The PDK used here is IHP SG13G2 with a modified .lib file: the timing, capacitance and power values were changed, while the .lef, .gds and wire RC files are unchanged. All results below are for the modified .lib, and differ from what the original PDK gives.

===== config.mk =====
export PLATFORM = ihp-sg13g2
export DESIGN_NAME = i2c_bus_frontend
export DESIGN_NICKNAME = d
export VERILOG_FILES = /design/src/rtl/i2c_bus_frontend_pkg.sv /design/src/rtl/i2c_bus_frontend_line_filter.sv /design/src/rtl/i2c_bus_frontend.sv
export SDC_FILE = /design/constraint.sdc
export NUM_CORES = 1
export LEC_CHECK = 0
export CAP_MARGIN = 40
export CORE_ASPECT_RATIO = 0.9
export CORE_UTILIZATION = 62
export CTS_BUF_LIST = sg13g2_buf_4
export DETAILED_ROUTE_END_ITERATION = 8
export DONT_BUFFER_PORTS = 1
export LIB_FILES = /design/modified/sg13g2_stdcell_typ_1p20V_25C.lib
export PLACE_DENSITY = 0.82
export SLEW_MARGIN = 30
export SYNTH_ARGS = -nofsm -noshare
export SYNTH_HDL_FRONTEND = slang
export SYNTH_SLANG_ARGS = --single-unit
export TNS_END_PERCENT = 50

===== constraint.sdc =====
create_clock -name CLK -period 2.1 [get_ports CLK]
set_clock_uncertainty 0.15 [all_clocks]
set_input_delay 0.105 -clock CLK [delete_from_list [all_inputs] [get_ports CLK]]
set_output_delay 0.105 -clock CLK [all_outputs]
set_load 0.05 [all_outputs]

===== src/rtl/i2c_bus_frontend_pkg.sv =====
// ============================================================================
// Module      : i2c_pkg
// Description : Shared event indices and the packed status type for the
//               I2C bus front end.
// Revision    : 1.0 - initial release
// ============================================================================
`default_nettype none

package i2c_pkg;

    // Bit positions of the per-bus events inside a status nibble
    localparam int EV_START = 0;
    localparam int EV_STOP  = 1;
    localparam int EV_ARB   = 2;
    localparam int EV_TO    = 3;
    localparam int EV_W     = 4;

    // Sticky per-bus status, MSB first: {timeout, arb_lost, stop, start}
    typedef struct packed {
        logic timeout;
        logic arb_lost;
        logic stop;
        logic start;
    } i2c_status_t;

endpackage

`default_nettype wire


===== src/rtl/i2c_bus_frontend_line_filter.sv =====
// ============================================================================
// Module      : i2c_line_filter
// Description : Two-flop synchroniser followed by a stability filter. The
//               filtered output follows the synchronised line only after it
//               has held one value for FILTER_LEN consecutive cycles.
// Revision    : 1.0 - initial release
// ============================================================================
`default_nettype none

module i2c_line_filter #(
    parameter int FILTER_LEN = 4
) (
    input  logic CLK,
    input  logic nRST,
    input  logic line_i,
    output logic filt_o
);

    localparam int              c_CW  = $clog2(FILTER_LEN + 1);
    localparam logic [c_CW-1:0] c_LEN = c_CW'(FILTER_LEN);

    logic            sync1_q;
    logic            sync2_q;
    logic            last_q;
    logic            filt_q;
    logic [c_CW-1:0] cnt_q;
    logic [c_CW-1:0] cnt_d;

    // Stability run length: restarts at 1 on any change, saturates at FILTER_LEN
    always_comb begin
        cnt_d = cnt_q;
        if (sync2_q != last_q) begin
            cnt_d = c_CW'(1);
        end else if (cnt_q < c_LEN) begin
            cnt_d = cnt_q + 1'b1;
        end
    end

    // Synchroniser, previous-sample register, run counter and filtered level
    always_ff @(posedge CLK or negedge nRST) begin
        if (!nRST) begin
            sync1_q <= 1'b1;
            sync2_q <= 1'b1;
            last_q  <= 1'b1;
            filt_q  <= 1'b1;
            cnt_q   <= '0;
        end else begin
            sync1_q <= line_i;
            sync2_q <= sync1_q;
            last_q  <= sync2_q;
            cnt_q   <= cnt_d;
            if (cnt_d == c_LEN) begin
                filt_q <= sync2_q;
            end
        end
    end

    assign filt_o = filt_q;

endmodule

`default_nettype wire


===== src/rtl/i2c_bus_frontend.sv =====
// ============================================================================
// Module      : i2c_bus_frontend
// Description : Multi-bus I2C physical front end. Per bus it filters SDA/SCL,
//               detects START/STOP, tracks busy, flags arbitration loss and
//               SCL-low timeout, registers the open-drain drives and keeps
//               sticky status feeding one maskable interrupt.
// Revision    : 1.0 - initial release
// ============================================================================
`default_nettype none

module i2c_bus_frontend #(
    parameter int NUM_BUSES      = 1,
    parameter int FILTER_LEN     = 4,
    parameter int TIMEOUT_CYCLES = 65536,
    parameter int TO_W           = 17
) (
    input  logic                   CLK,
    input  logic                   nRST,
    input  logic [NUM_BUSES-1:0]   SDA,
    input  logic [NUM_BUSES-1:0]   SCL,
    input  logic [NUM_BUSES-1:0]   sda_drive,
    input  logic [NUM_BUSES-1:0]   scl_drive,
    output logic [NUM_BUSES-1:0]   SDA_out,
    output logic [NUM_BUSES-1:0]   SCL_out,
    output logic [NUM_BUSES-1:0]   sda_filt,
    output logic [NUM_BUSES-1:0]   scl_filt,
    output logic [NUM_BUSES-1:0]   scl_rise,
    output logic [NUM_BUSES-1:0]   scl_fall,
    output logic [NUM_BUSES-1:0]   bus_busy,
    output logic [4*NUM_BUSES-1:0] status,
    input  logic [4*NUM_BUSES-1:0] status_clr,
    input  logic [4*NUM_BUSES-1:0] irq_en,
    output logic                   interrupt
);

    import i2c_pkg::*;

    // Timeout counter width; kept at least one bit when timeout is disabled
    localparam int c_CW = (TO_W < 1) ? 1 : TO_W;

    logic irq_q;

    genvar b;
    generate
        for (b = 0; b < NUM_BUSES; b++) begin : g_bus

            logic              sda_prev_q;
            logic              scl_prev_q;
            logic              busy_q;
            logic              busy_d;
            logic              sda_out_q;
            logic              scl_out_q;
            logic              rise;
            logic              fall;
            logic              start_ev;
            logic              stop_ev;
            logic              arb_ev;
            logic              to_hit;
            logic [EV_W-1:0]   w_ev;
            i2c_status_t       st_q;
            i2c_status_t       st_d;

            i2c_line_filter #(.FILTER_LEN(FILTER_LEN)) u_sda_filter (
                .CLK    (CLK),
                .nRST   (nRST),
                .line_i (SDA[b]),
                .filt_o (sda_filt[b])
            );

            i2c_line_filter #(.FILTER_LEN(FILTER_LEN)) u_scl_filter (
                .CLK    (CLK),
                .nRST   (nRST),
                .line_i (SCL[b]),
                .filt_o (scl_filt[b])
            );

            if (TIMEOUT_CYCLES > 0) begin : g_to
                localparam logic [c_CW-1:0] c_LAST = c_CW'(TIMEOUT_CYCLES - 1);
                logic [c_CW-1:0] to_cnt_q;
                logic [c_CW-1:0] to_cnt_d;

                // Count busy cycles with SCL low; the last one fires and rearms
                always_comb begin
                    to_cnt_d = '0;
                    to_hit   = 1'b0;
                    if (busy_q && !scl_filt[b]) begin
                        if (to_cnt_q >= c_LAST) begin
                            to_hit = 1'b1;
                        end else begin
                            to_cnt_d = to_cnt_q + 1'b1;
                        end
                    end
                end

                // SCL-low run counter
                always_ff @(posedge CLK or negedge nRST) begin
                    if (!nRST) begin
                        to_cnt_q <= '0;
                    end else begin
                        to_cnt_q <= to_cnt_d;
                    end
                end
            end else begin : g_no_to
                assign to_hit = 1'b0;
            end

            // Bus conditions from the current and previous filtered levels
            always_comb begin
                rise     = !scl_prev_q &&  scl_filt[b];
                fall     =  scl_prev_q && !scl_filt[b];
                start_ev =  sda_prev_q && !sda_filt[b] && scl_prev_q && scl_filt[b];
                stop_ev  = !sda_prev_q &&  sda_filt[b] && scl_prev_q && scl_filt[b];
                arb_ev   =  rise && busy_q && sda_drive[b] && !sda_filt[b];
                w_ev           = '0;
                w_ev[EV_START] = start_ev;
                w_ev[EV_STOP]  = stop_ev;
                w_ev[EV_ARB]   = arb_ev;
                w_ev[EV_TO]    = to_hit;
            end

            // Next busy flag and sticky status; a new START and a new event beat clears
            always_comb begin
                busy_d = busy_q;
                if (start_ev) begin
                    busy_d = 1'b1;
                end else if (stop_ev || to_hit) begin
                    busy_d = 1'b0;
                end
                st_d = i2c_status_t'(w_ev | (st_q & ~status_clr[EV_W*b +: EV_W]));
            end

            // Per-bus state; SDA stays released while arbitration loss is pending
            always_ff @(posedge CLK or negedge nRST) begin
                if (!nRST) begin
                    sda_prev_q <= 1'b1;
                    scl_prev_q <= 1'b1;
                    busy_q     <= 1'b0;
                    st_q       <= '0;
                    sda_out_q  <= 1'b1;
                    scl_out_q  <= 1'b1;
                end else begin
                    sda_prev_q <= sda_filt[b];
                    scl_prev_q <= scl_filt[b];
                    busy_q     <= busy_d;
                    st_q       <= st_d;
                    sda_out_q  <= sda_drive[b] | st_d.arb_lost;
                    scl_out_q  <= scl_drive[b];
                end
            end

            assign scl_rise[b]                = rise;
            assign scl_fall[b]                = fall;
            assign bus_busy[b]                = busy_q;
            assign SDA_out[b]                 = sda_out_q;
            assign SCL_out[b]                 = scl_out_q;
            assign status[EV_W*b +: EV_W]     = st_q;
        end
    endgenerate

    // Interrupt follows the registered status by one cycle
    always_ff @(posedge CLK or negedge nRST) begin
        if (!nRST) begin
            irq_q <= 1'b0;
        end else begin
            irq_q <= |(status & irq_en);
        end
    end

    assign interrupt = irq_q;

endmodule

`default_nettype wire

===== ihp-sg13g2_excerpts/config.mk =====
# Some lines of ihp-sg13g2/config.mk
# The design's config.mk overrides what is set with ?=.
export DONT_USE_CELLS += \
sg13g2_lgcp_1 \
sg13g2_sighold \
sg13g2_slgcp_1 \
sg13g2_dfrbp_2
export CORE_MARGIN ?= 17.5
export PLACE_DENSITY ?= 0.65
export MIN_ROUTING_LAYER    ?= Metal2
export MAX_ROUTING_LAYER    ?= Metal5

===== ihp-sg13g2_excerpts/tech.lef =====
# Some lines of ihp-sg13g2/lef/sg13g2_tech.lef
LAYER Metal2
  TYPE ROUTING ;
  DIRECTION VERTICAL ;
  PITCH 0.48 ;
  WIDTH 0.20 ;
END Metal2
LAYER Metal3
  TYPE ROUTING ;
  DIRECTION HORIZONTAL ;
  PITCH 0.42 ;
  WIDTH 0.20 ;
END Metal3
LAYER Metal4
  TYPE ROUTING ;
  DIRECTION VERTICAL ;
  PITCH 0.48 ;
  WIDTH 0.20 ;
END Metal4
LAYER Metal5
  TYPE ROUTING ;
  DIRECTION HORIZONTAL ;
  PITCH 0.42 ;
  WIDTH 0.20 ;
END Metal5
# Some lines of ihp-sg13g2/lef/sg13g2_stdcell.lef
SITE CoreSite
  CLASS CORE ;
  SIZE 0.48 BY 3.78 ;
END CoreSite

===== ihp-sg13g2_excerpts/setRC.tcl =====
# Some lines of ihp-sg13g2/setRC.tcl
# Resistance in kohm and capacitance in pF, per um of wire. Final timing uses extracted values instead.
set_layer_rc -layer Metal2 -resistance 2.53519E-03 -capacitance 1.69121E-04
set_layer_rc -layer Metal3 -resistance 1.54329E-03 -capacitance 1.82832E-04
set_layer_rc -layer Metal4 -resistance 6.31424E-04 -capacitance 1.66454E-04
set_layer_rc -layer Metal5 -resistance 6.84051E-04 -capacitance 8.57431E-05
set_wire_rc -signal -resistance 2.07259E-03 -capacitance 1.73072E-04
set_wire_rc -clock -resistance 2.48603E-03 -capacitance 1.44812E-04

===== ihp-sg13g2_excerpts/modified/cells.lib =====
/* modified .lib (not the original values) */
/* Excerpt of the modified library that the flow read. Cells: for some kinds of gate, the type with
   the most total area after synthesis (run 1). Some cells of the worst setup path after layout (run
   1) are included. Delay tables are given for some arcs of that path, cut to the rows and columns
   near its slews and loads. Of an arc's conditions, only those that set its delay on the path are
   kept. Further tables are examples, with their first few index points only. Everything else is
   left out. */
/* /design/modified/sg13g2_stdcell_typ_1p20V_25C.lib (modified) */
library (sg13g2_stdcell_typ_1p20V_25C) {
  delay_model : table_lookup;
  capacitive_load_unit (1,pf);
  leakage_power_unit : "1pW";
  time_unit : "1ns";
  voltage_unit : "1V";
  nom_voltage : 1.2;
  power_lut_template (POWER_7x7ds1) {
    variable_1 : input_transition_time;
    variable_2 : total_output_net_capacitance;
  }
  lu_table_template (TIMING_DELAY_7x7ds1) {
    variable_1 : input_net_transition;
    variable_2 : total_output_net_capacitance;
  }
  power_lut_template (passive_POWER_7x1ds1) {
    variable_1 : input_transition_time;
  }
  cell (sg13g2_a21oi_1) {
    area : 9.072;
    cell_leakage_power : 147.675;
    pin (Y) {
      direction : "output";
      function : "!((A1*A2)+B1)";
      timing () {
        related_pin : "A1";
        timing_sense : negative_unate;
        timing_type : combinational;
        cell_rise (TIMING_DELAY_7x7ds1) {
          index_1 ("0.0186, 0.0966");
          index_2 ("0.001, 0.0234");
          values ( \
            "0.0928822, 0.353832", \
            "0.143843, 0.418101" \
          );
        }
      }
    }
    pin (A1) {
      direction : "input";
      capacitance : 0.00355643;
    }
    pin (A2) {
      direction : "input";
      capacitance : 0.0035984;
    }
    pin (B1) {
      direction : "input";
      capacitance : 0.00339638;
    }
  }
  cell (sg13g2_and3_1) {
    area : 12.7008;
    cell_leakage_power : 114.396;
    pin (X) {
      direction : "output";
      function : "(A*B*C)";
      timing () {
        related_pin : "A";
        timing_sense : positive_unate;
        timing_type : combinational;
        cell_rise (TIMING_DELAY_7x7ds1) {
          index_1 ("0.0186, 0.0966");
          index_2 ("0.001, 0.0234");
          values ( \
            "0.174407, 0.321086", \
            "0.236098, 0.383767" \
          );
        }
      }
    }
    pin (A) {
      direction : "input";
      capacitance : 0.00324572;
    }
    pin (B) {
      direction : "input";
      capacitance : 0.00321844;
    }
    pin (C) {
      direction : "input";
      capacitance : 0.00322877;
    }
  }
  cell (sg13g2_buf_1) {
    area : 7.2576;
    pin (X) {
      direction : "output";
      function : "A";
      timing () {
        related_pin : "A";
        timing_sense : positive_unate;
        timing_type : combinational;
        cell_fall (TIMING_DELAY_7x7ds1) {
          index_1 ("0.0186, 0.0966, 0.174, 0.3294");
          index_2 ("0.001, 0.0234, 0.039");
          values ( \
            "0.0690348, 0.141337, 0.187034", \
            "0.111981, 0.186198, 0.231981", \
            "0.138102, 0.214138, 0.260064", \
            "0.17387, 0.254912, 0.300713" \
          );
        }
      }
    }
    pin (A) {
      direction : "input";
      capacitance : 0.00201442;
    }
  }
  cell (sg13g2_buf_8) {
    area : 23.5872;
    cell_leakage_power : 540.298;
    pin (X) {
      direction : "output";
      function : "A";
    }
    pin (A) {
      direction : "input";
      capacitance : 0.00762354;
    }
  }
  cell (sg13g2_dfrbpq_1) {
    area : 48.9888;
    cell_leakage_power : 520.726;
    pin (Q) {
      direction : "output";
      function : "IQ";
      timing () {
        related_pin : "CLK";
        timing_sense : non_unate;
        timing_type : rising_edge;
        cell_rise (TIMING_DELAY_7x7ds1) {
          index_1 ("0.0186, 0.0966, 0.174");
          index_2 ("0.001, 0.0234, 0.039");
          values ( \
            "0.184448, 0.261436, 0.312549", \
            "0.228782, 0.306448, 0.357698", \
            "0.259071, 0.336595, 0.387832" \
          );
        }
      }
    }
    pin (CLK) {
      direction : "input";
      capacitance : 0.00329592;
      internal_power () {
        rise_power (passive_POWER_7x1ds1) {
          index_1 ("0.0186, 0.0966");
          values ( \
            "0.00762229, 0.00735574" \
          );
        }
      }
    }
    pin (D) {
      direction : "input";
      capacitance : 0.00168935;
    }
    pin (RESET_B) {
      direction : "input";
      capacitance : 0.00605313;
    }
    ff (IQ,IQN) {
      clear : "RESET_B'";
      clocked_on : "CLK";
      next_state : "D";
    }
  }
  cell (sg13g2_inv_1) {
    area : 5.4432;
    cell_leakage_power : 72.4537;
    pin (Y) {
      direction : "output";
      function : "!(A)";
      timing () {
        related_pin : "A";
        timing_sense : negative_unate;
        timing_type : combinational;
        cell_rise (TIMING_DELAY_7x7ds1) {
          index_1 ("0.0186, 0.0966");
          index_2 ("0.001, 0.0234");
          values ( \
            "0.0296132, 0.122252", \
            "0.0573601, 0.183426" \
          );
        }
      }
    }
    pin (A) {
      direction : "input";
      capacitance : 0.00295347;
    }
  }
  cell (sg13g2_mux2_1) {
    area : 18.144;
    cell_leakage_power : 278.363;
    pin (X) {
      direction : "output";
      function : "(!S*A0)+(S*A1)";
      timing () {
        related_pin : "A0";
        timing_sense : positive_unate;
        timing_type : combinational;
        cell_rise (TIMING_DELAY_7x7ds1) {
          index_1 ("0.0186, 0.0966, 0.174");
          index_2 ("0.001, 0.0234, 0.039");
          values ( \
            "0.138417, 0.262146, 0.339918", \
            "0.200638, 0.32495, 0.402891", \
            "0.242979, 0.368855, 0.447047" \
          );
        }
      }
    }
    pin (A0) {
      direction : "input";
      capacitance : 0.00364252;
    }
    pin (A1) {
      direction : "input";
      capacitance : 0.00377884;
    }
    pin (S) {
      direction : "input";
      capacitance : 0.00661591;
    }
  }
  cell (sg13g2_nand2_1) {
    area : 7.2576;
    cell_leakage_power : 77.1833;
    pin (Y) {
      direction : "output";
      function : "!(A*B)";
    }
    pin (A) {
      direction : "input";
      capacitance : 0.00372285;
    }
    pin (B) {
      direction : "input";
      capacitance : 0.00384177;
    }
  }
  cell (sg13g2_nand4_1) {
    area : 10.8864;
    pin (Y) {
      direction : "output";
      function : "!(A*B*C*D)";
      timing () {
        related_pin : "A";
        timing_sense : negative_unate;
        timing_type : combinational;
        cell_fall (TIMING_DELAY_7x7ds1) {
          index_1 ("0.0966, 0.174");
          index_2 ("0.001, 0.0234, 0.039");
          values ( \
            "0.151577, 0.490492, 0.714286", \
            "0.185099, 0.550996, 0.776199" \
          );
        }
      }
    }
    pin (A) {
      direction : "input";
      capacitance : 0.00370363;
    }
    pin (B) {
      direction : "input";
      capacitance : 0.00388334;
    }
    pin (C) {
      direction : "input";
      capacitance : 0.0039075;
    }
    pin (D) {
      direction : "input";
      capacitance : 0.00386915;
    }
  }
  cell (sg13g2_nor2_1) {
    area : 7.2576;
    cell_leakage_power : 85.4112;
    pin (Y) {
      direction : "output";
      function : "!(A+B)";
      internal_power () {
        related_pin : "B";
        rise_power (POWER_7x7ds1) {
          index_1 ("0.0186, 0.0966, 0.174");
          index_2 ("0.001, 0.0234, 0.039");
          values ( \
            "0.00184645, 0.0021918, 0.00219388", \
            "0.00177749, 0.00198243, 0.00201179", \
            "0.00190487, 0.00196415, 0.00197988" \
          );
        }
      }
    }
    pin (A) {
      direction : "input";
      capacitance : 0.00301027;
    }
    pin (B) {
      direction : "input";
      capacitance : 0.00288987;
    }
  }
  cell (sg13g2_nor2_2) {
    area : 10.8864;
    pin (Y) {
      direction : "output";
      function : "!(A+B)";
      timing () {
        related_pin : "B";
        timing_sense : negative_unate;
        timing_type : combinational;
        cell_fall (TIMING_DELAY_7x7ds1) {
          index_1 ("0.0966, 0.174");
          index_2 ("0.001, 0.0234, 0.039");
          values ( \
            "0.0633586, 0.142762, 0.179482", \
            "0.0796742, 0.185097, 0.232067" \
          );
        }
      }
    }
    pin (A) {
      direction : "input";
      capacitance : 0.00574529;
    }
    pin (B) {
      direction : "input";
      capacitance : 0.00554828;
    }
  }
  cell (sg13g2_nor4_1) {
    area : 10.8864;
    pin (Y) {
      direction : "output";
      function : "!(A+B+C+D)";
      timing () {
        related_pin : "B";
        timing_sense : negative_unate;
        timing_type : combinational;
        cell_rise (TIMING_DELAY_7x7ds1) {
          index_1 ("0.0966, 0.174, 0.3294");
          index_2 ("0.001, 0.0234, 0.039");
          values ( \
            "0.223097, 0.662735, 0.964235", \
            "0.250584, 0.697182, 0.999313", \
            "0.289355, 0.762939, 1.06651" \
          );
        }
      }
    }
    pin (A) {
      direction : "input";
      capacitance : 0.00295688;
    }
    pin (B) {
      direction : "input";
      capacitance : 0.00297297;
    }
    pin (C) {
      direction : "input";
      capacitance : 0.00294261;
    }
    pin (D) {
      direction : "input";
      capacitance : 0.00280426;
    }
  }
  cell (sg13g2_o21ai_1) {
    area : 9.072;
    cell_leakage_power : 168.431;
    pin (Y) {
      direction : "output";
      function : "!((A1+A2)*B1)";
      timing () {
        related_pin : "A1";
        timing_sense : negative_unate;
        timing_type : combinational;
        cell_rise (TIMING_DELAY_7x7ds1) {
          index_1 ("0.0186, 0.0966");
          index_2 ("0.001, 0.0234");
          values ( \
            "0.090236, 0.301896", \
            "0.12872, 0.345643" \
          );
        }
      }
    }
    pin (A1) {
      direction : "input";
      capacitance : 0.00286582;
    }
    pin (A2) {
      direction : "input";
      capacitance : 0.00283951;
    }
    pin (B1) {
      direction : "input";
      capacitance : 0.00272819;
    }
  }
  cell (sg13g2_or2_1) {
    area : 9.072;
    cell_leakage_power : 149.363;
    pin (X) {
      direction : "output";
      function : "(A+B)";
      timing () {
        related_pin : "A";
        timing_sense : positive_unate;
        timing_type : combinational;
        cell_rise (TIMING_DELAY_7x7ds1) {
          index_1 ("0.0186, 0.0966");
          index_2 ("0.001, 0.0234");
          values ( \
            "0.076095, 0.16516", \
            "0.126266, 0.216038" \
          );
        }
      }
    }
    pin (A) {
      direction : "input";
      capacitance : 0.00318469;
    }
    pin (B) {
      direction : "input";
      capacitance : 0.00296328;
    }
  }
  cell (sg13g2_xnor2_1) {
    area : 14.5152;
    cell_leakage_power : 257.092;
    pin (Y) {
      direction : "output";
      function : "!(A^B)";
      timing () {
        related_pin : "B";
        timing_sense : positive_unate;
        timing_type : combinational;
        when : "A";
        cell_rise (TIMING_DELAY_7x7ds1) {
          index_1 ("0.174, 0.3294, 0.6408, 1.263");
          index_2 ("0.001, 0.0234, 0.039");
          values ( \
            "0.146015, 0.229085, 0.28118", \
            "0.1822, 0.268266, 0.320111", \
            "0.232592, 0.326699, 0.378764", \
            "0.298558, 0.407503, 0.460903" \
          );
        }
      }
      internal_power () {
        related_pin : "B";
        rise_power (POWER_7x7ds1) {
          index_1 ("0.0186, 0.0966, 0.174");
          index_2 ("0.001, 0.0234, 0.039");
          values ( \
            "0.00564781, 0.00562434, 0.0054962", \
            "0.0054084, 0.00552034, 0.00549314", \
            "0.00541237, 0.00553023, 0.00549119" \
          );
        }
      }
    }
    pin (A) {
      direction : "input";
      capacitance : 0.00624019;
    }
    pin (B) {
      direction : "input";
      capacitance : 0.00564802;
    }
  }
}

The following results are with the modified .lib, not the original.
### Word level (Yosys, flattened, before mapping)

Cells that the tools add are included.

| storage, ports and cells | value |
|---|---|
| bits in registers | 41 |
| word-level logic and storage cells | 65 |
| input port bits | 14 |

| operators by class | value |
|---|---|
| reduce and logical (&&, ||, !) cells | 19 |
| $add $sub $neg | 3 |
| bitwise operators | 5 |
| multiplexer cells | 10 |
| equality and inequality tests | 4 |
| order comparisons | 3 |

Operators with widths:

| operator | number |
|---|---|
| $mux W17 | 2 |
| $add A17 B1 Y17 const B | 1 |
| $ge A17 B16 Y1 const B | 1 |
| $logic_and A1 B1 Y1 | 12 |
| $mux W3 | 4 |
| $and A4 B4 Y4 | 2 |
| $add A3 B1 Y3 const B | 2 |
| $eq A3 B3 Y1 const B | 2 |
| $lt A3 B3 Y1 const B | 2 |
| $logic_not A1 Y1 | 4 |
| $mux W1 | 4 |
| $not A4 Y4 | 1 |
| $or A4 B4 Y4 | 1 |
| $reduce_or A4 Y1 | 1 |
| $ne A1 B1 Y1 | 2 |
| $reduce_bool A2 Y1 | 1 |
| $logic_or A1 B1 Y1 | 1 |
| $or A1 B1 Y1 | 1 |

### Logic depth before layout (Yosys ltp)

Gate-level depths: netlist (run 1).

| logic depth | value |
|---|---|
| depth after elaboration | 7 |
| gate-level depth with buffers | 5 |
| gate-level depth less buffers | 4 |

### Cells and area by module

From an unflattened synthesis (run 1), not the netlist that was laid out.

| second synthesis, totals | value |
|---|---|
| cell total of the unflattened synthesis | 171 |
| area total of the unflattened synthesis | 3236.8 µm² |

By module, submodules not included:

| module | times used | seq. area each (µm²) | cells an instance | area each (µm²) |
|---|---|---|---|---|
| i2c_bus_frontend | 1 | 1273.7 | 116 | 2128.2 |
| i2c_line_filter at g_bus[0].u_sda_filter | 1 | 342.9 | 30 | 584.2 |
| i2c_line_filter at g_bus[0].u_scl_filter | 1 | 342.9 | 25 | 524.4 |

### Worst setup path before layout (run 1)

No wires, ideal clock.

| path | value |
|---|---|
| path kind | flip-flop to flip-flop |
| start point | register g_bus[0].g_to.to_cnt_q[10] |
| end point | register g_bus[0].g_to.to_cnt_q[11] |
| slack | 0.165 ns |
| cell stages (with the launch flop) | 6 |
| path buffers | 1 |
| data required time | 1.797 ns |
| arrival | 1.631 ns |
| cell sequence | dfrbpq_1 > nand4_1 > nor4_2 > a21o_2 > buf_8 > nor2_2 |

| between the ends | value |
|---|---|
| word-level cells in the longest chain between the ends | 3 |
| elaborated cells on any way between the ends | 4 |
| classes of those cells | add/sub (1); order compare (1); mux (2) |

Ends and longest elaborated chain:

| element | line | text |
|---|---|---|
| from (decl) | i2c_bus_frontend.sv:79 | `logic [c_CW-1:0] to_cnt_q;` |
| from (signal assigned) | i2c_bus_frontend.sv:100 | `to_cnt_q <= to_cnt_d;` |
| $add A17 B1 Y17 or $ge A17 B16 Y1 (tied branches) | i2c_bus_frontend.sv:90, i2c_bus_frontend.sv:87 |  |
| $mux W17 * | i2c_bus_frontend.sv:87 | `if (to_cnt_q >= c_LAST) begin` |
| $mux W17 * | i2c_bus_frontend.sv:86 | `if (busy_q && !scl_filt[b]) begin` |
| via g_bus[0].g_to.to_cnt_d[11] | i2c_bus_frontend.sv:80 | `logic [c_CW-1:0] to_cnt_d;` |

Mark *: on every way through the listed nets, which the timed path passes. The rest lies on a longest branch.
A chain may end at the register's enable or synchronous reset.

### Worst setup path after layout (run 1)

| path | value |
|---|---|
| start point | register g_bus[0].g_to.to_cnt_q[0] |
| end point | register g_bus[0].g_to.to_cnt_q[11] |

The elaborated chain is that of the path after synthesis.

### Cells and area after synthesis (run 1), for the excerpt's cell types

Instances and area:

| cell type | number | area (µm²) |
|---|---|---|
| dfrbpq_1 | 40 | 1959.6 |
| xnor2_1 | 14 | 203.2 |
| nor2_1 | 18 | 130.6 |
| o21ai_1 | 11 | 99.8 |
| nor2_2 | 9 | 98.0 |
| inv_1 | 16 | 87.1 |
| nand2_1 | 9 | 65.3 |
| nor4_1 | 6 | 65.3 |
| nand4_1 | 4 | 43.5 |
| and3_1 | 3 | 38.1 |
| a21oi_1 | 4 | 36.3 |
| buf_8 | 1 | 23.6 |
| buf_1 | 3 | 21.8 |
| mux2_1 | 1 | 18.1 |
| or2_1 | 1 | 9.1 |
| other types (9) | 32 | 346.4 |
| all cells | 172 | 3245.8 |

### Slew, load and delay along the final worst setup path (run 1)

With extracted wires. A load is pins plus wire; the timer also models wire resistance, so a delay can differ from the table's value at that load.

| start of the path | value |
|---|---|
| path kind | flip-flop to flip-flop |
| clock arrival at the launching flip-flop | 0.2939 ns |

Arcs:

| cell type | timing arc | transitions | input wire delay (ns) | slew at the input (ns) | load (pF) | arc delay (ns) |
|---|---|---|---|---|---|---|
| dfrbpq_1 | CLK->Q | rise->rise | 0.0000 | 0.0548 | 0.0304 | 0.3049 |
| nand4_1 | A->Y | rise->fall | 0.0003 | 0.1520 | 0.0029 | 0.2060 |
| buf_1 | A->X | fall->fall | 0.0000 | 0.1653 | 0.0107 | 0.1680 |
| buf_1 | A->X | fall->fall | 0.0001 | 0.0596 | 0.0269 | 0.1749 |
| buf_1 | A->X | fall->fall | 0.0001 | 0.1169 | 0.0274 | 0.2050 |
| nor4_1 | B->Y | fall->rise | 0.0002 | 0.1195 | 0.0063 | 0.3350 |
| xnor2_1 | B->Y | rise->rise | 0.0000 | 0.3961 | 0.0069 | 0.2160 |
| nor2_2 | B->Y | rise->fall | 0.0000 | 0.1738 | 0.0021 | 0.0848 |

| end of the path | value |
|---|---|
| arrival | 1.9894 ns |
| data required time | 2.1041 ns |
| slack | 0.1147 ns |

The following results are with the modified .lib, not the original.
==> run metrics, run 1 <==
Antenna diodes 0; CP startpoint kind register; vias in the first global route roughly 1,200; Total GRT Usage 0.0598; # rows 17; Reg power frac 0.602; CP bufs+invs 3; placed cell count around 180; Root Driver buf_4; post-synth top area cell dfrbpq_1; Non-Filler Instances about 210; internal cell power ~1.1 mW; Via density between 6 and 7; CTS Buf Count 9; Die Height ~100 µm; most frequent cells in the layout 40 x dfrbpq_1, 19 x buf_1, 18 x nor2_1; max_slew headroom 0.760; Max VDD drop about 2000 µV; WL Metal2 2550 µm; total I/O pin count 26; cell count after synthesis around 170; PortBufs 0; First DRT Iteration DRCs 44; CTS tree done; post-DP HPWL 3190 µm; Final Setup Violations 0; Die ar. 0.0115 mm²; Arr. time, crit path approximately 2.0 ns; Max Cap Viol 0; Metal3 Routed Length 2030 µm; Nets between 200 and 250; top-area cell type share of the netlist area 0.604; P_sw ~0.5 mW; Comb power frac 0.202; Core Region 0.00487 mm²; max incr delay on CP around 0.34 ns; Critical Path, Cell by Cell nand4_1 -> buf_1 -> buf_1 -> buf_1 -> nor4_1 -> xnor2_1 -> nor2_2; fin crit period approximately 2 ns; Max Buffers Root-to-Sink 2; outcome finished, final reports clean; LEAKAGE just over 90 nW; cell family with most CP delay simple AND/OR/NAND/NOR gates; Initial DRT Pass Iterations 5; Critical Path RT about 2.1 ns; Post-Syn Nets about 190; Synth Area per Inst 18.9 µm²; Netlist cell types 24; Yosys reg bits 40; xor/xnor cell area share of the yosys netlist 0.0894; most common cell after layout, fill and taps aside dfrbpq_1; period utilization 0.945; WS Path Type register to register; Slew Limit Fails 0; overall power around 1.6 mW; tap cells 0; Remaining DRCs 0; final wirelength about 4700 µm; clock network fraction of total power 0.196; CP most frequent cell buf_1; yosys warns 1; Reg clk slew, reported paths around 0.050 ns; Final ANT Viol Nets 0; f_max about 500 MHz; Hold Path Class register to register; largest family of logic cells by synthesized area simple AND/OR/NAND/NOR gates; DR vias 1,275; Slew @ Worst Pin approximately 0.60 ns; register area share after synthesis 0.604; Clk Latency, worst-skew pair around 0.30 ns; Clock Sinks 40; share of layout cells above drive strength 1 0.104; # H-tree levels 3; slowest cell on the critical path nor4_1; mux share of post-synthesis cell area 0.00559; total gr overflow 0; final hold vios 0; Power Dens Cells ~420 mW/mm²; GP Congestion 0.477; initial antenna violation count 0; Max FO, Critical Path 6; Compound-Gate Fraction of Synth Area 0.0564; Area Growth Syn to Fin 14.0%; max-fanout violation count 0; mapped cell area 0.00325 mm²; drt wl/cell approximately 22 µm; endpoint class of the critical path register; post-cts sizing count 0; Die Wd between 100 and 150 µm; first-pass GRT wire length approximately 7500 µm; RSZ-0062 raised after global routing no; Switching Share 0.319; Synth area leaders dfrbpq_1 60%, xnor2_1 6.3%, nor2_1 4.0%, o21ai_1 3.1%, nor2_2 3.0%; post-synthesis simple-gate area fraction 0.204; TNS Setup 0 ns; Initial Util 0.666; Detail Route Metal4 WL approximately 120 µm; pin count of the biggest net entering global routing 41
-- cell usage after synthesis --
cell type,n
nor4_1,6
nor4_2,1
a21o_2,1
nand2_1,9
nand4_1,4
and3_1,3
dfrbpq_1,40
nor3_1,4
and2_1,1
nand3_1,4
buf_8,1
buf_1,3
inv_1,16
xnor2_1,14
or2_1,1
nor2_2,9
a21oi_1,4
o21ai_1,11
a22oi_1,3
mux2_1,1
xor2_1,6
nand2b_1,6
nor2b_1,6
nor2_1,18
-- worst paths after layout --
path | to | from | depth (start not counted) | slack (ns)
worst max-delay path | g_bus[0].g_to.to_cnt_q[11] | g_bus[0].g_to.to_cnt_q[0] | 7 | 0.11
worst min-delay path | g_bus[0].u_scl_filter.sync2_q | g_bus[0].u_scl_filter.sync1_q | 0 | 0.09
worst max register to register | g_bus[0].g_to.to_cnt_q[11] | g_bus[0].g_to.to_cnt_q[0] | 7 | 0.11
worst min register to register | g_bus[0].u_scl_filter.sync2_q | g_bus[0].u_scl_filter.sync1_q | 0 | 0.09
max in group asynchronous | g_bus[0].u_scl_filter.sync2_q | nRST | 3 | 0.72
min in group asynchronous | g_bus[0].u_sda_filter.cnt_q[0] | nRST | 1 | 0.31
-- through the flow --
stage                     hold WS [ns]  area [µm²]  setup WS (ns)   util
after global placement          0.0243        3280          0.160  0.672
final                           0.0871        3700          0.115  0.759
after detailed placement        0.0229        3280         0.0528  0.672
after floorplan                 0.0217        3250          0.165      -
after CTS                       0.0874        3620         0.0290  0.743
after global routing            0.0895        3700        0.00878  0.759
-- area by class of cell --
class,count,area (µm²)
Clock buffer,9,131
Inverter,16,87.1
Sequential cell,40,1960
Fill cell,191,1170
Timing Repair Buffer,34,368
Multi-Input combinational cell,112,1150
-- power groups by stage --
stage	clock, mW	sequential, mW	combinational (mW)
6_report	0.308	0.945	0.318
5_1_grt	0.348	0.959	0.356
4_1_cts	0.315	0.946	0.311
3_5_place_dp	0	0.955	0.276
3_3_place_gp	0	0.949	0.264
2_1_floorplan	0	0.931	0.238
-- logic make-up after synthesis --
logic type / after synthesis
buffers and inverters: 20
flip-flops: 40
AO/OA/AOI/OAI: 19
AND/OR/NAND/NOR: 72
multiplexers: 1
XOR/XNOR: 20
-- flip-flops by register name, summed over array words and instances (netlist names), 3 cells and up --
name / count
g_bus.g_to.to_cnt_q: 16
status: 4
g_bus.u_sda_filter.cnt_q: 3
g_bus.u_scl_filter.cnt_q: 3
-- layer usage --
layer	part of all wire	GRT usage	vias to the layer above
Metal1	-	-	675
Metal2	0.54	0.160	566
Metal3	0.43	0.0887	34
Metal4	0.025	0	0
Metal5	0	0	-
-- what timing repair did --
action	4_1_cts	5_1_grt
setup buffers	0	5
setup endpoints to repair	0	8
hold buffers	13	0
endpoints found under the hold margin	49	0
Power figures use the tool's default switching activity.
==> run 2: changes to the inputs <==
- REMOVE_ABC_BUFFERS: default -> 1
The following results are with the modified .lib, not the original.
==> run metrics, run 2 (synthesized netlist as in run 1, its figures left out) <==
outcome finished, final reports clean (unchanged); endpoint class of the critical path register (unchanged); DR vias 1,298 (was 1,275); Final ANT Viol Nets 0 (unchanged); # rows 17 (unchanged); Clk Latency, worst-skew pair 0.30 ns (about the same); LEAKAGE 93.4 nW (was 92.2 nW); CTS tree done (unchanged); Initial DRT Pass Iterations 4 (was 5); Die ar. 0.0115 mm² (unchanged); most frequent cells in the layout 40 x dfrbpq_1, 18 x nor2_1, 18 x buf_1 (was 40 x dfrbpq_1, 19 x buf_1, 18 x nor2_1); Root Driver buf_4 (unchanged); share of layout cells above drive strength 1 0.100 (was 0.104); Arr. time, crit path 1.96 ns (was 1.99 ns); WS Path Type register to register (unchanged); largest reg by FF count g_bus.g_to.to_cnt_q (unchanged); number of flip-flops in the largest register 16 (unchanged); max-fanout violation count 0 (unchanged); Reg clk slew, reported paths 0.06 ns (was 0.05 ns); post-DP HPWL 3440 µm (was 3190 µm); Die Height 104 µm (unchanged); Max Cap Viol 0 (unchanged); Slew Limit Fails 0 (unchanged); Max FO, Critical Path 6 (unchanged); Hold Path Class register to register (unchanged); Slew @ Worst Pin 0.724 ns (was 0.602 ns); Max VDD drop 2540 µV (was 2060 µV); Critical Path RT 2.10 ns (about the same); fin crit period 1.96 ns (was 1.99 ns); f_max 510 MHz (was 504 MHz); vias in the first global route 1,249 (was 1,211); final wirelength 5130 µm (was 4700 µm); Metal3 Routed Length 2250 µm (was 2030 µm); total I/O pin count 26 (unchanged); Clock Sinks 40 (unchanged); Initial Util 0.666 (unchanged); CP startpoint kind register (unchanged); # H-tree levels 3 (unchanged); Core Region 0.00487 mm² (unchanged); pin count of the biggest net entering global routing 41 (unchanged); initial antenna violation count 0 (unchanged); First DRT Iteration DRCs 51 (was 44); first-pass GRT wire length 8000 µm (was 7460 µm); period utilization 0.934 (was 0.945); Power Dens Cells 428 mW/mm² (was 424 mW/mm²); final hold vios 0 (unchanged); WL Metal2 2800 µm (was 2550 µm); GP Congestion 0.489 (was 0.477); Total GRT Usage 0.0641 (was 0.0598); Remaining DRCs 0 (unchanged); cell area after layout 0.00368 mm² (was 0.00370 mm²); Area Growth Syn to Fin 13.5% (was 14.0%); Antenna diodes 0 (unchanged); Via density 6.21 (was 6.04); drt wl/cell 24.5 µm (was 22.3 µm); Nets 225 (was 227); most common cell after layout, fill and taps aside dfrbpq_1 (unchanged); # fillers 192 (was 191); final core utilization 0.756 (was 0.759); Die Wd 111 µm (unchanged); Detail Route Metal4 WL 81 µm (was 116 µm); PortBufs 0 (unchanged); tap cells 0 (unchanged); Final Setup Violations 0 (unchanged); Max Buffers Root-to-Sink 2 (unchanged); total gr overflow 0 (unchanged); Cell Area, Placed 0.00327 mm² (was 0.00328 mm²); CTS Buf Count 9 (unchanged); max_slew headroom 0.711 (was 0.760)
run 2: changes by cell type in the layout (fill, tap and decap cells not counted), sizes merged:
cell / before / now
buf: 30 / 28
run 2: final timing paths:
check	startpoint	endpoint	slack [ns]	cells after the start
max in group asynchronous	nRST	g_bus[0].u_scl_filter.sync2_q	0.47	4
setup reg to reg	g_bus[0].g_to.to_cnt_q[0]	g_bus[0].g_to.to_cnt_q[13]	0.14	6
min in group asynchronous	nRST	g_bus[0].g_to.to_cnt_q[6]	0.56	2
setup / recovery	g_bus[0].g_to.to_cnt_q[0]	g_bus[0].g_to.to_cnt_q[13]	0.14	6
hold / removal	g_bus[0].u_scl_filter.sync1_q	g_bus[0].u_scl_filter.sync2_q	0.09	0
hold reg to reg	g_bus[0].u_scl_filter.sync1_q	g_bus[0].u_scl_filter.sync2_q	0.09	0
run 2: critical path, stage by stage, from the launching register on:
cell and delay, ns:
dfrbpq_1 0.30, nand4_1 0.29, buf_1 0.23, buf_1 0.20, nor4_1 0.34, xnor2_1 0.19, nor2_1 0.11
run 2: timing repair:
action / 4_1_cts / 5_1_grt
setup buffers: 0 / 3
hold endpoints to repair: 49 / 0
resized for setup: 0 / 1
hold buffers: 13 / 0
setup endpoints to repair: 0 / 14
run 2: layout make-up:
class,instances,area (µm²),share of cell area
clock buffer,9,131,0.0355
inverter,16,87.1,0.0236
multi-input combinational,112,1150,0.313
sequential,40,1960,0.532
timing repair buffer,32,352,0.0956
run 2: routing by layer:
layer	vias to the layer above	track usage	part of all wire
Metal1	678	-	-
Metal2	597	0.168	0.55
Metal3	23	0.0969	0.44
Metal4	0	0	0.016
Metal5	-	0	0
run 2: per-stage QoR:
| step | power (mW) | setup WS (ns) | hold WS, ns | instances | setup TNS [ns] |
|---|---|---|---|---|---|
| after detailed placement | 1.23 | 0.0674 | 0.0237 | 178 | 0 |
| after global routing | 1.66 | -0.0140 | 0.0899 | 209 | -0.0140 |
| after global placement | 1.21 | 0.151 | 0.0227 | 178 | 0 |
| after CTS | 1.58 | 0.0313 | 0.0886 | 200 | 0 |
| final | 1.58 | 0.139 | 0.0876 | 209 | 0 |
| after floorplan | 1.15 | -0.504 | 0.0217 | 168 | -6.29 |
run 2: power breakdown:
group,switching [mW],internal [mW],total (mW)
registers,0.130,0.811,0.941
logic,0.206,0.109,0.315
clock network,0.177,0.143,0.319
total,0.512,1.06,1.58
==> run 3: changes to the inputs <==
- SETUP_SLACK_MARGIN: default -> 0.4
The following results are with the modified .lib, not the original.
==> run metrics, run 3 (synthesized netlist as in run 1, its figures left out) <==
outcome complete, but fails checks (was finished, final reports clean); failing checks max-fanout violations; fin crit period 1.90 ns (was 1.96 ns); number of flip-flops in the largest register 16 (unchanged); First DRT Iteration DRCs 107 (was 51); Max VDD drop 2070 µV (was 2540 µV); LEAKAGE 87.3 nW (was 93.4 nW); most common cell after layout, fill and taps aside dfrbpq_1 (unchanged); Antenna diodes 0 (unchanged); Die ar. 0.0115 mm² (unchanged); CTS tree done (unchanged); Critical Path RT 2.10 ns (about the same); Power Dens Cells 411 mW/mm² (was 428 mW/mm²); Arr. time, crit path 1.90 ns (was 1.96 ns); f_max 528 MHz (was 510 MHz); Core Region 0.00487 mm² (unchanged); Slew Limit Fails 0 (unchanged); Final Setup Violations 0 (unchanged); WHS Path Cells 0 (unchanged); GP Congestion 0.489 (unchanged); Initial Util 0.666 (unchanged); total I/O pin count 26 (unchanged); Final ANT Viol Nets 0 (unchanged); Total GRT Usage 0.0705 (was 0.0641); max_slew headroom 0.705 (was 0.711); worst reg-to-reg path cell count 6 (unchanged); Hold Path Class register to register (unchanged); pin count of the biggest net entering global routing 41 (unchanged); CP startpoint kind register (unchanged); Metal4 Use GR 0 (unchanged); # H-tree levels 3 (unchanged); Non-Filler Instances 214 (was 209); Via density 6.49 (was 6.21); Area Growth Syn to Fin 20.1% (was 13.5%); share of layout cells above drive strength 1 0.196 (was 0.100); Reg clk slew, reported paths 0.06 ns (about the same); # rows 17 (unchanged); Slew @ Worst Pin 0.740 ns (was 0.724 ns); setup slack after placement 0.0674 ns (unchanged); Die Wd 111 µm (unchanged); CP startpoint g_bus[0].g_to.to_cnt_q[0] (unchanged); Max FO, Critical Path 5 (was 6); Remaining DRCs 0 (unchanged); Max Cap Viol 0 (unchanged); final wirelength 5690 µm (was 5130 µm); WHS 0.0875 ns (was 0.0876 ns); cell area after layout 0.00390 mm² (was 0.00368 mm²); Reg2Reg Launch Point g_bus[0].g_to.to_cnt_q[0] (unchanged); post-DP HPWL 3440 µm (unchanged); largest reg by FF count g_bus.g_to.to_cnt_q (unchanged); placed cell count 178 (unchanged); Die Height 104 µm (unchanged); final hold vios 0 (unchanged); tap cells 0 (unchanged); Root Driver buf_4 (unchanged); PortBufs 0 (unchanged); initial antenna violation count 0 (unchanged); Nets 230 (was 225); worst setup margin 0.205 ns (was 0.139 ns); CTS Buf Count 9 (unchanged); DR vias 1,388 (was 1,298); most frequent cells in the layout 32 x dfrbpq_1, 17 x buf_1, 16 x nor2_1 (was 40 x dfrbpq_1, 18 x nor2_1, 18 x buf_1); Initial DRT Pass Iterations 4 (unchanged); period utilization 0.902 (was 0.934); max-fanout violation count 1 (was 0); Top Usage Layer GRT Metal2 (unchanged); Metal2 Usage GRT 0.194 (was 0.168); Hold Startpoint g_bus[0].u_scl_filter.sync1_q (unchanged); Metal3 Track Usage GR 0.100 (was 0.0969); Max Buffers Root-to-Sink 2 (unchanged); Clk Latency, worst-skew pair 0.30 ns (about the same); RSZ-0062 raised after global routing yes; Cell Area, Placed 0.00327 mm² (unchanged); endpoint class of the critical path register (unchanged); WS Path Type register to register (unchanged); vias in the first global route 1,292 (was 1,249); total gr overflow 0 (unchanged); first-pass GRT wire length 8750 µm (was 8000 µm); drt wl/cell 26.6 µm (was 24.5 µm); Clock Sinks 40 (unchanged)
## run 3: cell count changes in the layout (fill, tap and decap cells not counted), sizes merged
cell / before / now
buf: 28 / 33
## run 3: routing by layer
| metal | wire [µm] | vias up | share of wire |
|---|---|---|---|
| Metal2 | 3060 | 642 | 0.54 |
| Metal5 | 0 | - | 0 |
| Metal1 | - | 686 | - |
| Metal3 | 2320 | 60 | 0.41 |
| Metal4 | 307 | 0 | 0.054 |
## run 3: area by class of cell
| cell class | count | area, µm² |
|---|---|---|
| timing repair buffer | 37 | 515 |
| multi-input combinational | 112 | 1190 |
| fill | 170 | 974 |
| inverter | 16 | 88.9 |
| sequential | 40 | 1970 |
| clock buffer | 9 | 131 |
## run 3: worst paths after layout
kind	endpoint	slack, ns
max	bus_busy	0.20
min	g_bus[0].u_scl_filter.sync2_q	0.09
max reg2reg	bus_busy	0.20
min reg2reg	g_bus[0].u_scl_filter.sync2_q	0.09
max in group asynchronous	interrupt	1.25
min in group asynchronous	g_bus[0].g_to.to_cnt_q[6]	0.51
## run 3: worst max-delay path, cell delays in order (launching register included)
cell and delay (ns):
dfrbpq_2 0.24, nand4_1 0.26, buf_1 0.17, nor4_2 0.30
a21o_2 0.42, buf_8 0.15, o21ai_1 0.07
## run 3: where the power goes
| part | total, mW | internal [mW] | switching, mW |
|---|---|---|---|
| combinational | 0.339 | 0.124 | 0.215 |
| sequential | 0.941 | 0.812 | 0.129 |
| clock | 0.321 | 0.143 | 0.178 |
## run 3: per-stage QoR
| stage | total power [mW] | utilization | setup TNS [ns] |
|---|---|---|---|
| floorplan | 1.15 | - | -6.29 |
| finish | 1.60 | 0.800 | 0 |
| global route | 1.68 | 0.800 | 0 |
| global placement | 1.21 | 0.672 | 0 |
| CTS | 1.59 | 0.768 | 0 |
| detailed placement | 1.23 | 0.672 | 0 |
## run 3: what timing repair did
action | 4_1_cts | 5_1_grt
hold endpoints to repair | 49 | 40
pin swaps | 8 | 8
gates resized for setup | 18 | 12
endpoints found under the setup margin | 19 | 20
hold buffers | 12 | 2
setup buffers | 11 | 2
